**config.mk**
```make
export PLATFORM = asap7
export DESIGN_NAME = bullet_pool_ctrl
export DESIGN_NICKNAME = d
export VERILOG_FILES = /design/src/rtl/game_pkg.sv /design/src/rtl/free_slot_finder.sv /design/src/rtl/bullet_pool_ctrl.sv
export SDC_FILE = /design/constraint.sdc
export NUM_CORES = 1
export LEC_CHECK = 0
export BUFFER_PORTS_ARGS = -buffer_cell BUFx2_ASAP7_75t_R
export CAP_MARGIN = 25
export CORE_ASPECT_RATIO = 1.1
export CORE_MARGIN = 1
export CORE_UTILIZATION = 55
export CORNER = BC
export CTS_CLUSTER_SIZE = 25
export DETAILED_ROUTE_END_ITERATION = 12
export PLACE_DENSITY = 0.78
export SLEW_MARGIN = 40
export SYNTH_ARGS = -nofsm -noshare
export SYNTH_HDL_FRONTEND = slang
export SYNTH_HIERARCHICAL = 1
export SYNTH_MINIMUM_KEEP_SIZE = 0
export SYNTH_SLANG_ARGS = --single-unit
```
**constraint.sdc**
```tcl
# times in ps, capacitances in fF
create_clock -name iVGA_CLK -period 720 [get_ports iVGA_CLK]
set_clock_uncertainty 5 [all_clocks]
set_input_delay 108 -clock iVGA_CLK [delete_from_list [all_inputs] [get_ports iVGA_CLK]]
set_output_delay 108 -clock iVGA_CLK [all_outputs]
set_load 1 [all_outputs]
```
**src/rtl/game_pkg.sv**
```systemverilog
// Shared game-wide constants and types for the shooter object pools and renderer.
package game_pkg;

    localparam int unsigned SCREEN_W = 640;
    localparam int unsigned SCREEN_H = 480;
    localparam int unsigned X_W      = 10;
    localparam int unsigned Y_W      = 9;
    localparam int unsigned SHIP_W   = 16;
    localparam int unsigned BULLET_W = 4;
    localparam int unsigned BULLET_H = 8;

    typedef enum logic [1:0] {
        IDLE,
        SWEEP,
        SPAWN
    } pool_state_e;

endpackage

```
**src/rtl/free_slot_finder.sv**
```systemverilog
// Lowest-index free-slot priority encoder over an object pool's active mask.
module free_slot_finder #(
    parameter int unsigned N_SLOTS = 8
) (
    input  logic [N_SLOTS-1:0]         active_mask_i,
    output logic                       found_o,
    output logic [$clog2(N_SLOTS)-1:0] idx_o
);

    localparam int unsigned IW = $clog2(N_SLOTS);

    always_comb begin
        found_o = 1'b0;
        idx_o   = '0;
        // Scan from the top so the lowest free index is the last one written.
        for (int unsigned i = N_SLOTS; i > 0; i--) begin
            if (!active_mask_i[i-1]) begin
                found_o = 1'b1;
                idx_o   = IW'(i - 1);
            end
        end
    end

endmodule

```
**src/rtl/bullet_pool_ctrl.sv**
```systemverilog
// Player-bullet pool: fire-edge allocation, per-frame sequential sweep, kill and screen-exit retirement.
module bullet_pool_ctrl
    import game_pkg::*;
#(
    parameter int unsigned N_SLOTS  = 8,
    parameter int unsigned SPEED    = 5,
    parameter int unsigned X_OFF    = 8,
    parameter int unsigned COOLDOWN = 4
) (
    input  logic                       iVGA_CLK,
    input  logic                       iRST_n,
    input  logic                       frame_tick,
    input  logic                       fire,
    input  logic [X_W-1:0]             ship_x,
    input  logic [Y_W-1:0]             ship_y,
    input  logic                       kill_valid,
    input  logic [$clog2(N_SLOTS)-1:0] kill_idx,
    input  logic [$clog2(N_SLOTS)-1:0] rd_idx,
    output logic [X_W-1:0]             rd_x,
    output logic [Y_W-1:0]             rd_y,
    output logic                       rd_active,
    output logic [N_SLOTS-1:0]         active_mask,
    output logic                       spawned,
    output logic                       dropped,
    output logic                       overrun
);

    localparam int unsigned IW = $clog2(N_SLOTS);
    localparam int unsigned CW = $clog2(COOLDOWN + 1);
    localparam logic [Y_W-1:0] SPEED_Y  = Y_W'(SPEED);
    localparam logic [X_W-1:0] X_OFF_X  = X_W'(X_OFF);
    localparam logic [CW-1:0]  CD_LOAD  = CW'(COOLDOWN);
    localparam logic [IW-1:0]  LAST_IDX = IW'(N_SLOTS - 1);

    pool_state_e                   state_q, state_d;
    logic [IW-1:0]                 cnt_q, cnt_d;
    logic [CW-1:0]                 cd_q, cd_d;
    logic                          pending_q, pending_d;
    logic                          fire_q;
    logic [N_SLOTS-1:0][X_W-1:0]   x_q, x_d;
    logic [N_SLOTS-1:0][Y_W-1:0]   y_q, y_d;
    logic [N_SLOTS-1:0]            act_q, act_d;
    logic                          spawned_q, spawned_d;
    logic                          dropped_q, dropped_d;
    logic                          overrun_q, overrun_d;
    logic [X_W-1:0]                rd_x_q;
    logic [Y_W-1:0]                rd_y_q;
    logic                          rd_active_q;
    logic                          free_found;
    logic [IW-1:0]                 free_idx;

    free_slot_finder #(.N_SLOTS(N_SLOTS)) u_free (
        .active_mask_i (act_q),
        .found_o       (free_found),
        .idx_o         (free_idx)
    );

    always_comb begin
        state_d   = state_q;
        cnt_d     = cnt_q;
        cd_d      = cd_q;
        pending_d = pending_q;
        x_d       = x_q;
        y_d       = y_q;
        act_d     = act_q;
        spawned_d = 1'b0;
        dropped_d = 1'b0;
        overrun_d = frame_tick && (state_q != IDLE);

        if (fire && !fire_q && (cd_q == '0)) pending_d = 1'b1;

        // Kill first; a same-cycle spawn below overrides it on the spawned slot.
        if (kill_valid) act_d[kill_idx] = 1'b0;

        unique case (state_q)
            IDLE: begin
                if (frame_tick) begin
                    state_d = SWEEP;
                    cnt_d   = '0;
                    if (cd_q != '0) cd_d = cd_q - CW'(1);
                end else if (pending_q) begin
                    state_d = SPAWN;
                end
            end
            SWEEP: begin
                if (act_q[cnt_q] && !(kill_valid && (kill_idx == cnt_q))) begin
                    if (y_q[cnt_q] >= SPEED_Y) y_d[cnt_q] = y_q[cnt_q] - SPEED_Y;
                    else                       act_d[cnt_q] = 1'b0;
                end
                cnt_d = cnt_q + IW'(1);
                if (cnt_q == LAST_IDX) state_d = IDLE;
            end
            SPAWN: begin
                pending_d = 1'b0;
                state_d   = IDLE;
                if (free_found) begin
                    x_d[free_idx]   = ship_x + X_OFF_X;
                    y_d[free_idx]   = ship_y;
                    act_d[free_idx] = 1'b1;
                    spawned_d       = 1'b1;
                    cd_d            = CD_LOAD;
                end else begin
                    dropped_d = 1'b1;
                end
            end
            default: state_d = IDLE;
        endcase
    end

    always_ff @(posedge iVGA_CLK or negedge iRST_n) begin
        if (!iRST_n) begin
            state_q     <= IDLE;
            cnt_q       <= '0;
            cd_q        <= '0;
            pending_q   <= 1'b0;
            fire_q      <= 1'b0;
            x_q         <= '0;
            y_q         <= '0;
            act_q       <= '0;
            spawned_q   <= 1'b0;
            dropped_q   <= 1'b0;
            overrun_q   <= 1'b0;
            rd_x_q      <= '0;
            rd_y_q      <= '0;
            rd_active_q <= 1'b0;
        end else begin
            state_q     <= state_d;
            cnt_q       <= cnt_d;
            cd_q        <= cd_d;
            pending_q   <= pending_d;
            fire_q      <= fire;
            x_q         <= x_d;
            y_q         <= y_d;
            act_q       <= act_d;
            spawned_q   <= spawned_d;
            dropped_q   <= dropped_d;
            overrun_q   <= overrun_d;
            rd_x_q      <= x_q[rd_idx];
            rd_y_q      <= y_q[rd_idx];
            rd_active_q <= act_q[rd_idx];
        end
    end

    assign rd_x        = rd_x_q;
    assign rd_y        = rd_y_q;
    assign rd_active   = rd_active_q;
    assign active_mask = act_q;
    assign spawned     = spawned_q;
    assign dropped     = dropped_q;
    assign overrun     = overrun_q;

endmodule
```
=== Word-level counts from Yosys, hierarchy flattened ===
Cells that the tools add are included.

* Bits of input ports: 30
* Output and inout port bits: 31
* Logic and storage cells: 145
* Bits in registers: 193

* Multiplexer cells: 66
* Add/sub/neg operators: 4
* Reduce and logical (&&, ||, !) cells: 23
* $lt $le $gt $ge: 8
* Bitwise operators: 5
* Eq/ne operators: 11

{| class="wikitable"
|+ Operators by type and width
! operator !! number
|-
| 2-to-1 mux 72 bit || 3
|-
| bitwise mux 72 bit || 2
|-
| one-hot mux 72 bit (2 select lines) || 1
|-
| bitwise mux 80 bit || 1
|-
| binary-select mux 9 bit (select 3 bit) || 2
|-
| demux 9 bit (select 3 bit) || 2
|-
| 2-to-1 mux 3 bit || 12
|-
| 2-to-1 mux 9 bit || 4
|-
| 2-to-1 mux 8 bit || 4
|-
| binary-select mux 10 bit (select 3 bit) || 1
|-
| demux 10 bit (select 3 bit) || 1
|-
| 2-to-1 mux 10 bit || 2
|-
| 2-to-1 mux 1 bit || 19
|-
| AND 8 bit || 2
|-
| less-than comparator 3 x 4 -> 1 bit, second input constant || 4
|-
| inverter 8 bit || 2
|-
| one-hot mux 8 bit (2 select lines) || 1
|-
| inequality test 2 bit, second input constant || 6
|-
| one-hot mux 3 bit (2 select lines) || 2
|-
| adder 10 x 4 -> 10 bit, second input constant || 1
|-
| nonzero test 2 bit || 5
|-
| demux 1 bit (select 3 bit) || 3
|-
| >= comparator 3 x 1 -> 1 bit, second input constant || 3
|-
| >= comparator 9 x 3 -> 1 bit, second input constant || 1
|-
| other kinds (19) || 33
|}

=== Depth between registers and ports, before layout ===
Gate-level depths: netlist (run 1).

* Depth in word-level cells: 15
* Gate-level depth with buffers: 12
* Gate-level depth less buffers: 10

=== Hierarchy ===
Netlist (run 1), hierarchy kept.

{| class="wikitable"
|+ By module, submodules not included
! module !! cells each !! area each (sq um) !! times used !! seq. area each (sq um)
|-
| bullet_pool_ctrl || 1258 || 172.758 || 1 || 73.162
|-
| free_slot_finder || 16 || 1.371 || 1 || 0.000
|}

=== Least setup slack after synthesis (run 1) ===
No wires, ideal clock.

* Path kind: register -> register
* From: register act_q[7], in the netlist active_mask[7]
* To: register y_q[18] (netlist name)
* Library setup time: 14.7 ps
* Clock period less this slack: 281.1 ps
* Arrival time: 261.5 ps
* Slack: 438.9 ps
* Stages on the path, launching flop included: 12
* Required time: 700.3 ps
* Buffers on the path: 1
* Path through: DFFASRHQNx1 -> INVx1 -> AND4x1 -> AND5x1 -> INVx2 -> NAND2x1 -> INVx1 -> NOR2x1 -> AO31x2 -> BUFx6f -> OR2x2 -> AO22x2

* Elaborated cells between the ends (all ways): 30
* Classes of those cells: order compare: 2; eq/ne: 2; mux: 23; reduce/logical: 3

{| class="wikitable"
|+ RTL lines
! item !! line !! RTL
|-
| start, declared || bullet_pool_ctrl.sv:42 || <nowiki>logic [N_SLOTS-1:0] act_q, act_d;</nowiki>
|-
| start signal, assigned || bullet_pool_ctrl.sv:134 || <nowiki>act_q <= act_d;</nowiki>
|-
| 2-to-1 mux 1 bit (8 in a row) || free_slot_finder.sv:17 || <nowiki>if (!active_mask_i[i-1]) begin</nowiki>
|-
| named net free_found || bullet_pool_ctrl.sv:49 || <nowiki>logic free_found;</nowiki>
|-
| inequality test 2 bit (no line) || n/a ||
|-
| AND reduction 4 bit (no line) || n/a ||
|-
| end signal, assigned || bullet_pool_ctrl.sv:133 || <nowiki>y_q <= y_d;</nowiki>
|-
| end, declared || bullet_pool_ctrl.sv:41 || <nowiki>logic [N_SLOTS-1:0][Y_W-1:0] y_q, y_d;</nowiki>
|}

The timed path passes the listed nets, and every way through them passes these cells. The select of a mux whose other input is x is not followed.
A chain may end at the register's enable or synchronous reset.

=== Worst setup path in the final report (run 1) ===
* From: register cnt_q[2]
* To: register y_q[22] (netlist name)

* Word-level cells in the longest chain between the ends: 8
* Elaborated cells between the ends (all ways): 22
* Classes of those cells: add/sub: 1; order compare: 3; eq/ne: 3; mux: 10; reduce/logical: 5

{| class="wikitable"
|+ RTL lines
! item !! line !! RTL
|-
| start, declared || bullet_pool_ctrl.sv:36 || <nowiki>logic [IW-1:0] cnt_q, cnt_d;</nowiki>
|-
| start signal, assigned || bullet_pool_ctrl.sv:128 || <nowiki>cnt_q <= cnt_d;</nowiki>
|-
| parallel branches: the longest is 8 deep, another holds subtractor 9 x 3 -> 9 bit || n/a ||
|}

Several ways; the timed one is not identified. The select of a mux whose other input is x is not followed.

==> impl_metrics.yaml, run 1 <==
run_status:
  status: "finished, final reports clean"
placed_design:
  portBuffers: 60
  pre_cts_ws_ps: 263
  place.gp.congestion: 0.659
  dp_hpwl_um: 2830
yosys:
  synth_seq_cells: 193
  synthCells: 1274
  avgSynthCellArea_sq_um: 0.137
  synth_flop_cell: "DFFASRHQNx1"
  synth_top_cell_area_share_pct: 42.0
  ys_types: 43
  yosys.area.top_type: "DFFASRHQNx1"
  syn_area_sq_um: 174
  synth.cells.most_frequent: "DFFASRHQNx1, INVx1, NAND2x1"
  synth.area.top_cells: "DFFASRHQNx1, OA21x2, NAND2x1"
  ys_warn_count: 33
  async_flop_share_pct: 100
  synth.most_common_cell: "DFFASRHQNx1"
  yosysSeqAreaShare_pct: 42.0
clock_network:
  cts_buffer_depth: 2
  htree_levels: 4
  cts_resized: 0
  cts_tree: "built"
  path_clk_slew_ps: 16
  cts_hold_buf: 0
  cts_sinks: 193
  insertion_delay_ps: 67
  numCtsBuffers: 17
  cts_root_buf: "BUFx4"
  cts_setup_buffers: 0
critical_path:
  rrSetupSlack_ps: 244
  slowest_stage: "DFFASRHQNx1"
  cp_slowest_stage_delay_ps: 99
  reg2regPathDepth: 8
  path_cells: "INVx1 -> NAND2x2 -> AOI211x1 -> NOR3x1 -> AO21x1 -> AO31x2 -> OR2x2 -> AO22x2"
  cp-end-kind: "register"
  required_ps: 765
  crit_arrival_ps: 521
  r2r-end: "y_q[22]$_DFFE_PN0P_"
  worstSetupStartpointType: "register"
  reg2reg_from: "cnt_q[2]$_DFFE_PN0P_"
  worstSetupPathType: "register to register"
  crit_fanout: 32
  crit_buf_inv: 1
  crit_family: "compound AO/OA/AOI/OAI gates"
  startpoint: "cnt_q[2]$_DFFE_PN0P_"
timing:
  setup_slack_ps: 244
  slew_violations: 0
  period_needed_ps: 476
  tightest_slew_ps: 184
  final_hold_viol_count: 0
  setup_tns_ps: 0
  fmax_ghz: 2.10
  final-setup-viol-count: 0
  final.period_utilization_pct: 66.0
  rsz0062_at_grt: "no"
  slew_headroom_pct: 42.6
drt:
  ant_nets: 0
  dr.pass1.iters: 4
  route.detailed.drc: 0
  drt-total-wl_um: 4180
  vias: 13309
  viasPerCell: 8.28
  wl_per_cell_um: 2.60
  drt_iter0_markers: 417
floorplanning:
  num_rows: 68
  core_area_sq_um: 310
  start_util_pct: 56.1
  io_pins: 61
  die_h_um: 20.7
  die_area_sq_um: 392
  die_w_um: 19.0
hold_path:
  min_path_type: "primary input to async pin"
cells_and_area:
  syn_to_final_growth_pct: 9.67
  fillers: 1642
  drive_above_1_share_pct: 25.8
  nets: 1489
  ff_latch_area_sq_um: 73.2
  multiInputGateArea_sq_um: 85.8
  post-route-util_pct: 61.5
  antenna_cells: 0
global_routing:
  grt-ovfl-total: 0
  grtUsageTotal_pct: 12.8
  grt_pass1_wl_um: 6330
  grt_pass1_vias: 11416
  grt_start_max_net_pins: 100
power_and_ir_drop:
  p_total_w: 0.00200
  power_density_mw_per_mm2: 10500
  p_leak_nw: 93.9
  ir_drop_mv: 4.92
run:
  drv_cap: 0
-- stage by stage --
step	instance area (sq um)	hold WS, ps	cells
final	191	34.1	1608
after global placement	183	37.4	1571
after global routing	191	31.3	1608
after CTS	191	32.7	1607
after floorplan	183	35.4	1466
after detailed placement	184	38.0	1575
-- report_power, final --
part           internal, W  switching [W]  leakage, nW  total [W]
combinational     0.000471       0.000620         68.5    0.00109
sequential        0.000472       0.000100         20.7   0.000572
clock             0.000159       0.000178         4.75   0.000336
-- worst max path at each step --
stage                                      to  cells after the start
after CTS                 y_q[22]$_DFFE_PN0P_                      8
after floorplan           y_q[18]$_DFFE_PN0P_                     11
after global placement    y_q[48]$_DFFE_PN0P_                      8
after detailed placement  y_q[46]$_DFFE_PN0P_                      8
after global routing      y_q[22]$_DFFE_PN0P_                      8
final                     y_q[22]$_DFFE_PN0P_                      8
-- cells in the final DEF (no fill, tap or decap), types with 5 or more instances in the layout --
master and n:
AND2x2 36, AND3x1 43, AND4x1 12, AO21x1 109, AO221x1 33, AO22x1 43
AO22x2 10, AO32x1 35, AOI211x1 5, AOI22x1 6, BUFx10 16, BUFx2 59
DFFASRHQNx1 193, INVx1 162, INVx5 7, NAND2x1 142, NOR2x1 44, NOR3x1 7
OA211x2 74, OA21x2 125, OAI21x1 6, OAI22x1 14, OR2x2 10, OR3x1 32
TIEHIx1 193, XNOR2x2 8
-- sequential cells by signal, indices dropped and copies added, names as in the netlist --
signal and count:
rd_active 1, cd_q 3, spawned 1, cnt_q 3, pending_q 1, rd_x 10, dropped 1, state_q 2
fire_q 1, active_mask 8, y_q 72, overrun 1, x_q 80, rd_y 9
-- final cells by class --
| type | count | area share [%] |
|---|---|---|
| flip-flops and latches | 193 | 38.3 |
| tie cells | 193 | 4.42 |
| clock inverters | 14 | 1.37 |
| well taps | 136 | 2.08 |
| repair buffers | 70 | 3.22 |
| clock buffers | 18 | 1.89 |
| inverters | 165 | 3.80 |
| multi-input cells | 819 | 44.9 |
-- logic make-up (layout without fill, tap and decap cells) --
group	Yosys count	after routing	synth area share (%)
simple gates	340	340	17.8
compound gates	468	468	30.4
buf+inv	261	267	8.71
flops	193	193	42.0
other cells	1	193	0.0251
xor+xnor	11	11	1.01
-- metal layers --
layer / vias up / wire length (um) / global-route usage, %
M7: - / 0 / 0
M6: 0 / 0 / 0
M5: 0 / 102 / 2.61
M4: 100 / 642 / 3.11
M3: 1261 / 2090 / 26.0
M2: 7305 / 1340 / 30.7
M1: 4643 / - / -
No activity file was read; power rests on OpenSTA's default activity.
==> inputs of run 2 (changes only) <==
--- a/config.mk
+++ b/config.mk
@@ -5,6 +5,7 @@
 export SDC_FILE = /design/constraint.sdc
 export NUM_CORES = 1
 export LEC_CHECK = 0
+export ABC_AREA = 1
 export BUFFER_PORTS_ARGS = -buffer_cell BUFx2_ASAP7_75t_R
 export CAP_MARGIN = 25
 export CORE_ASPECT_RATIO = 1.1
@@ -13,7 +14,7 @@
 export CORNER = BC
 export CTS_CLUSTER_SIZE = 25
 export DETAILED_ROUTE_END_ITERATION = 12
-export PLACE_DENSITY = 0.78
+export PLACE_DENSITY = 0.77
 export SLEW_MARGIN = 40
 export SYNTH_ARGS = -nofsm -noshare
 export SYNTH_HDL_FRONTEND = slang
==> constraint.sdc (replaced) <==
# times in ps, capacitances in fF
create_clock -name iVGA_CLK -period 498 [get_ports iVGA_CLK]
set_clock_uncertainty 5 [all_clocks]
set_input_delay 74.7 -clock iVGA_CLK [delete_from_list [all_inputs] [get_ports iVGA_CLK]]
set_output_delay 74.7 -clock iVGA_CLK [all_outputs]
set_load 1 [all_outputs]
==> run 2 against run 1 <==
Compared with the run above:
- via count up 4.4%
- critical path type unchanged
- wire length up 9.2%
- count of clock-buffer cells in the layout up 2
- fmax up 6.5%
- utilization down 0.34 points
- area after synthesis up 6.5%
- non-clock buffer count up 10
- synthesized cell count up 11%
==> impl_metrics.yaml, run 2 <==
global_routing:
  grtUsageTotal_pct: 13.4
  grt-ovfl-total: 0
  grt_pass1_vias: 12461
  grt_start_max_net_pins: 75
  grt_pass1_wl_um: 6930
drt:
  drt-total-wl_um: 4560
  route.detailed.drc: 0
  ant_nets: 0
  drt_iter0_markers: 370
  vias: 13899
  viasPerCell: 7.80
  wl_per_cell_um: 2.56
  dr.pass1.iters: 4
clock_network:
  cts_sinks: 193
  path_clk_slew_ps: 15
  numCtsBuffers: 17
  cts_buffer_depth: 2
  htree_levels: 4
  cts_resized: 0
  insertion_delay_ps: 67
  cts_root_buf: "BUFx4"
  cts_tree: "built"
yosys:
  ys_warn_count: 33
  synth.cells.most_frequent: "AO21x1, DFFASRHQNx1, OAI21x1"
  synth_comb_area_leader: "compound AO/OA/AOI/OAI gates"
  async_flop_share_pct: 100
  synth_flop_cell: "DFFASRHQNx1"
  synth_seq_cells: 193
  yosys.area_share.simple_pct: 18.2
  ys_types: 39
  yosysSeqAreaShare_pct: 39.5
  yosys.area.top_type: "DFFASRHQNx1"
  synthCells: 1409
  synth-adder-area-share_pct: 0
  synth.most_common_cell: "AO21x1"
  synth-xor-area-share_pct: 0.778
  avgSynthCellArea_sq_um: 0.132
  synth.area.top_cells: "DFFASRHQNx1, AO21x1, OAI21x1"
  synth_compound_area_share_pct: 33.7
  syn_area_sq_um: 185
  synth_top_cell_area_share_pct: 39.5
timing:
  slew_headroom_pct: 39.8
  final_hold_viol_count: 0
  slew_violations: 0
  tightest_slew_ps: 193
  final-setup-viol-count: 0
  period_needed_ps: 447
  final.period_utilization_pct: 89.7
  rsz0062_at_grt: "no"
  fmax_ghz: 2.24
  whs_ps: 13.5
  setup_tns_ps: 0
power_and_ir_drop:
  p_leak_nw: 104
  power_density_mw_per_mm2: 14300
  ir_drop_mv: 5.24
critical_path:
  reg2regPathDepth: 12
  cp-end-kind: "register"
  rrSetupSlack_ps: 51
  crit_top_cell: "NAND2x1"
  crit_family: "simple AND/OR/NAND/NOR gates"
  crit_cells: 12
  required_ps: 544
  reg2reg_from: "cnt_q[0]$_DFFE_PN0P_"
  worstSetupPathType: "register to register"
  crit_arrival_ps: 492
  slowest_stage: "NAND2x1"
  worstSetupStartpointType: "register"
  cp_slowest_stage_delay_ps: 66
  r2r-end: "y_q[58]$_DFFE_PN0P_"
  crit_buf_inv: 2
  crit_fanout: 49
  path_cells: "BUFx6f -> NAND2x1 -> AOI21x1 -> OAI21x1 -> NAND2x1 -> OAI21x1 -> INVx4 -> NOR3x2 -> OAI21x1 -> NAND2x1 -> NAND2x1 -> NAND2x1"
hold_path:
  hold_end: "fire_q$_DFF_PN0_"
  worstHoldStart: "fire"
  whs_path_depth: 2
  min_path_type: "primary input to register"
placed_design:
  dp_hpwl_um: 3170
  portBuffers: 60
  place.gp.congestion: 0.645
cells_and_area:
  final_cell_mix: "AO21x1, DFFASRHQNx1, TIEHIx1"
  fillers: 1764
  layout_commonest_cell: "AO21x1"
  largest_register_ffs: 80
  drive_above_1_share_pct: 14.3
  ff_latch_area_sq_um: 73.2
  syn_to_final_growth_pct: 10.3
  multiInputGateArea_sq_um: 97.7
  largest-register: "x_q"
  nets: 1657
  antenna_cells: 0
run:
  drv_cap: 0
floorplanning:
  die_h_um: 21.3
  die_w_um: 19.5
  start_util_pct: 55.5
  num_rows: 71
  io_pins: 61
  die_area_sq_um: 415
  core_area_sq_um: 334
run_status:
  status: "finished, final reports clean"
==> run 2: routing by layer <==
metal	GRT usage (%)	wire length, um	up-vias
M6	0	0	0
M1	-	-	4946
M7	0	0	-
M4	2.47	527	102
M2	29.1	1420	7724
M3	30.7	2530	1125
M5	2.36	84	2
==> run 2: cell type report <==
class	instances	area share, %
tap	142	2.02
timing repair buffer	80	3.51
clock inverter	12	1.17
multi-input combinational	970	47.7
clock buffer	20	1.88
inverter	172	3.81
tie	193	4.13
sequential	193	35.8
==> run 2: through the flow <==
step	worst slack [ps]	std cells	power, W	area [sq um]	util (%)
after floorplan	192	1601	0.00224	194	-
after global placement	106	1745	0.00239	197	59.0
after detailed placement	98.4	1749	0.00242	198	59.3
after CTS	92.2	1781	0.00290	205	61.2
after global routing	57.7	1782	0.00299	205	61.2
final	51.5	1782	0.00292	205	61.2
==> run 2: worst max path at each step <==
stage | startpoint | to | slack, ps
floorplan | active_mask[4]$_DFF_PN0_ | y_q[4]$_DFFE_PN0P_ | 192
global placement | cnt_q[0]$_DFFE_PN0P_ | y_q[58]$_DFFE_PN0P_ | 106
detailed placement | cnt_q[0]$_DFFE_PN0P_ | y_q[49]$_DFFE_PN0P_ | 98
CTS | cnt_q[0]$_DFFE_PN0P_ | y_q[49]$_DFFE_PN0P_ | 92
global route | cnt_q[0]$_DFFE_PN0P_ | y_q[4]$_DFFE_PN0P_ | 58
finish | cnt_q[0]$_DFFE_PN0P_ | y_q[58]$_DFFE_PN0P_ | 51
==> run 2: kinds of logic (layout without fill, tap and decap cells) <==
| family | Yosys count | in the layout |
|---|---|---|
| AO/OA/AOI/OAI | 596 | 596 |
| XOR/XNOR | 9 | 9 |
| buffers and inverters | 245 | 284 |
| flip-flops | 193 | 193 |
| other | 1 | 193 |
| AND/OR/NAND/NOR | 365 | 365 |
==> run 2: power breakdown <==
part	leakage, nW	switching, W	internal [W]
logic	77.4	0.00111	0.000534
registers	21.5	0.000115	0.000678
clock network	4.71	0.000249	0.000236
==> run 2: repair_timing <==
| item | in CTS | in global routing |
|---|---|---|
| hold endpoints to repair | 0 | 1 |
| hold buffers | 0 | 1 |
| setup buffers | 0 | 0 |
==> run 2: worst register-to-register path: stages (launching register included) <==
cell and delay, ps:
DFFASRHQNx1 61, BUFx6f 33, NAND2x1 77, AOI21x1 13, OAI21x1 13, NAND2x1 14
OAI21x1 36, INVx4 13, NOR3x2 19, OAI21x1 49, NAND2x1 72, NAND2x1 14
NAND2x1 13
==> inputs of run 3 (changes only) <==
--- a/config.mk
+++ b/config.mk
@@ -15,6 +15,7 @@
 export CTS_CLUSTER_SIZE = 25
 export DETAILED_ROUTE_END_ITERATION = 12
 export PLACE_DENSITY = 0.77
+export RECOVER_POWER = 25
 export SLEW_MARGIN = 40
 export SYNTH_ARGS = -nofsm -noshare
 export SYNTH_HDL_FRONTEND = slang
==> run 3 against run 2 <==
Compared with the run above:
- global-route usage is the same
- final cell count did not move
- worst hold slack better by 0.30 ps
- count of clock-buffer cells in the layout unchanged
- first-iteration DRC count decreased by 3.8%
- register-to-register slack about the same
- largest power group unchanged
==> impl_metrics.yaml, run 3 (synthesized netlist as in run 2, its figures left out) <==
floorplanning:
  die_area_sq_um: 415
  num_rows: 71
  start_util_pct: 55.5
  core_area_sq_um: 334
  io_pins: 61
  die_w_um: 19.5
  die_h_um: 21.3
power_and_ir_drop:
  power_density_mw_per_mm2: 14300
  power_frac_comb_pct: 56.2
  p_leak_nw: 103
  netSwitchingFraction_pct: 50.3
  power.switching_w: 0.00147
  p_int_w: 0.00145
  seq_power_share_pct: 27.2
  ir_drop_mv: 5.23
  p_clk_share_pct: 16.6
cells_and_area:
  drive_above_1_share_pct: 14.3
  largest-register: "x_q"
  largest_register_ffs: 80
  antenna_cells: 0
  nets: 1657
  layout_commonest_cell: "AO21x1"
  syn_to_final_growth_pct: 10.3
  final_cell_mix: "AO21x1, DFFASRHQNx1, TIEHIx1"
placed_design:
  place.gp.congestion: 0.645
  dp_hpwl_um: 3170
  portBuffers: 60
timing:
  period_needed_ps: 447
  tightest_slew_ps: 314
  slew_headroom_pct: 1.93
  final-setup-viol-count: 0
  final_hold_viol_count: 0
  whs_ps: 13.8
  setup_tns_ps: 0
  slew_violations: 0
  rsz0062_at_grt: "no"
  fmax_ghz: 2.24
  final.period_utilization_pct: 89.8
critical_path:
  required_ps: 543
  crit_top_cell: "NAND2x1"
  crit_arrival_ps: 492
  reg2regPathDepth: 12
  path_cells: "BUFx6f -> NAND2x1 -> AOI21x1 -> OAI21x1 -> NAND2x1 -> OAI21x1 -> INVx4 -> NOR3x2 -> OAI21x1 -> NAND2x1 -> NAND2x1 -> NAND2x1"
  reg2reg_from: "cnt_q[0]$_DFFE_PN0P_"
  crit_buf_inv: 2
  rrSetupSlack_ps: 51
  startpoint: "cnt_q[0]$_DFFE_PN0P_"
  worstSetupPathType: "register to register"
  slowest_stage: "NAND2x1"
  r2r-end: "y_q[58]$_DFFE_PN0P_"
  worstSetupStartpointType: "register"
  crit_family: "simple AND/OR/NAND/NOR gates"
  cp_slowest_stage_delay_ps: 67
  cp-end-kind: "register"
  crit_fanout: 49
global_routing:
  grt_start_max_net_pins: 75
  grt-ovfl-total: 0
  grt_pass1_vias: 12461
  grtUsageTotal_pct: 13.4
  grt_pass1_wl_um: 6930
run:
  drv_cap: 0
drt:
  drt_iter0_markers: 356
  route.detailed.drc: 0
  vias: 13910
  wl_m4_um: 513
  viasPerCell: 7.81
  ant_nets: 0
  drt-total-wl_um: 4560
  wl_per_cell_um: 2.56
  dr.pass1.iters: 4
  wl_m2_um: 1430
  wl_m3_um: 2530
clock_network:
  path_clk_slew_ps: 15
  htree_levels: 4
  cts_resized: 0
  cts_tree: "built"
  cts_root_buf: "BUFx4"
  cts_buffer_depth: 2
  insertion_delay_ps: 67
  cts_sinks: 193
  numCtsBuffers: 17
  cts_hold_buf: 0
  cts_setup_buffers: 0
hold_path:
  worstHoldStart: "fire"
  whs_path_depth: 2
  hold_end: "fire_q$_DFF_PN0_"
  min_path_type: "primary input to register"
run_status:
  status: "finished, final reports clean"
-- run 3: worst register-to-register path: stages, from the launching register on --
cell         delay, ps
DFFASRHQNx1         61
BUFx6f              33
NAND2x1             78
AOI21x1             13
OAI21x1             13
NAND2x1             14
OAI21x1             36
INVx4               13
NOR3x2              20
OAI21x1             48
NAND2x1             72
NAND2x1             14
NAND2x1             13
-- run 3: final cells by class --
| class | instances | area, sq um |
|---|---|---|
| Fill cell | 1766 | 130 |
| Multi-Input combinational cell | 970 | 97.7 |
| Sequential cell | 193 | 73.2 |
| Tie cell | 193 | 8.44 |
| Inverter | 172 | 7.79 |
| Timing Repair Buffer | 80 | 7.01 |
| Tap cell | 142 | 4.14 |
| Clock buffer | 20 | 3.85 |
| Clock inverter | 12 | 2.39 |
-- run 3: metrics by stage --
stage / cells / cell area [sq um] / util (%) / setup slack, ps / total power (W)
2_1_floorplan: 1601 / 194 / - / 192 / 0.00224
3_3_place_gp: 1745 / 197 / 59.0 / 106 / 0.00239
3_5_place_dp: 1749 / 198 / 59.3 / 98.4 / 0.00242
4_1_cts: 1781 / 205 / 61.2 / 92.2 / 0.00290
5_1_grt: 1782 / 204 / 61.1 / 57.7 / 0.00299
6_report: 1782 / 204 / 61.1 / 50.8 / 0.00292
-- run 3: worst max-delay path by stage --
| stage | to | slack, ps | cells after the start |
|---|---|---|---|
| 2_1_floorplan | y_q[4]$_DFFE_PN0P_ | 192 | 13 |
| 3_3_place_gp | y_q[58]$_DFFE_PN0P_ | 106 | 12 |
| 3_5_place_dp | y_q[49]$_DFFE_PN0P_ | 98 | 12 |
| 4_1_cts | y_q[49]$_DFFE_PN0P_ | 92 | 12 |
| 5_1_grt | y_q[4]$_DFFE_PN0P_ | 58 | 12 |
| 6_report | y_q[58]$_DFFE_PN0P_ | 51 | 12 |
-- run 3: power groups by stage --
stage                     logic (W)  clock network, W  registers [W]
after floorplan             0.00146                 0       0.000784
after global placement      0.00159                 0       0.000802
after detailed placement    0.00161                 0       0.000803
after CTS                   0.00162          0.000486       0.000792
after global routing        0.00169          0.000501       0.000802
final                       0.00164          0.000485       0.000794
-- run 3: metal layers --
metal	global-route usage (%)	share of wire [%]
M7	0	0
M6	0	0.066
M5	2.36	1.9
M4	2.47	11
M3	30.7	55
M2	29.1	31
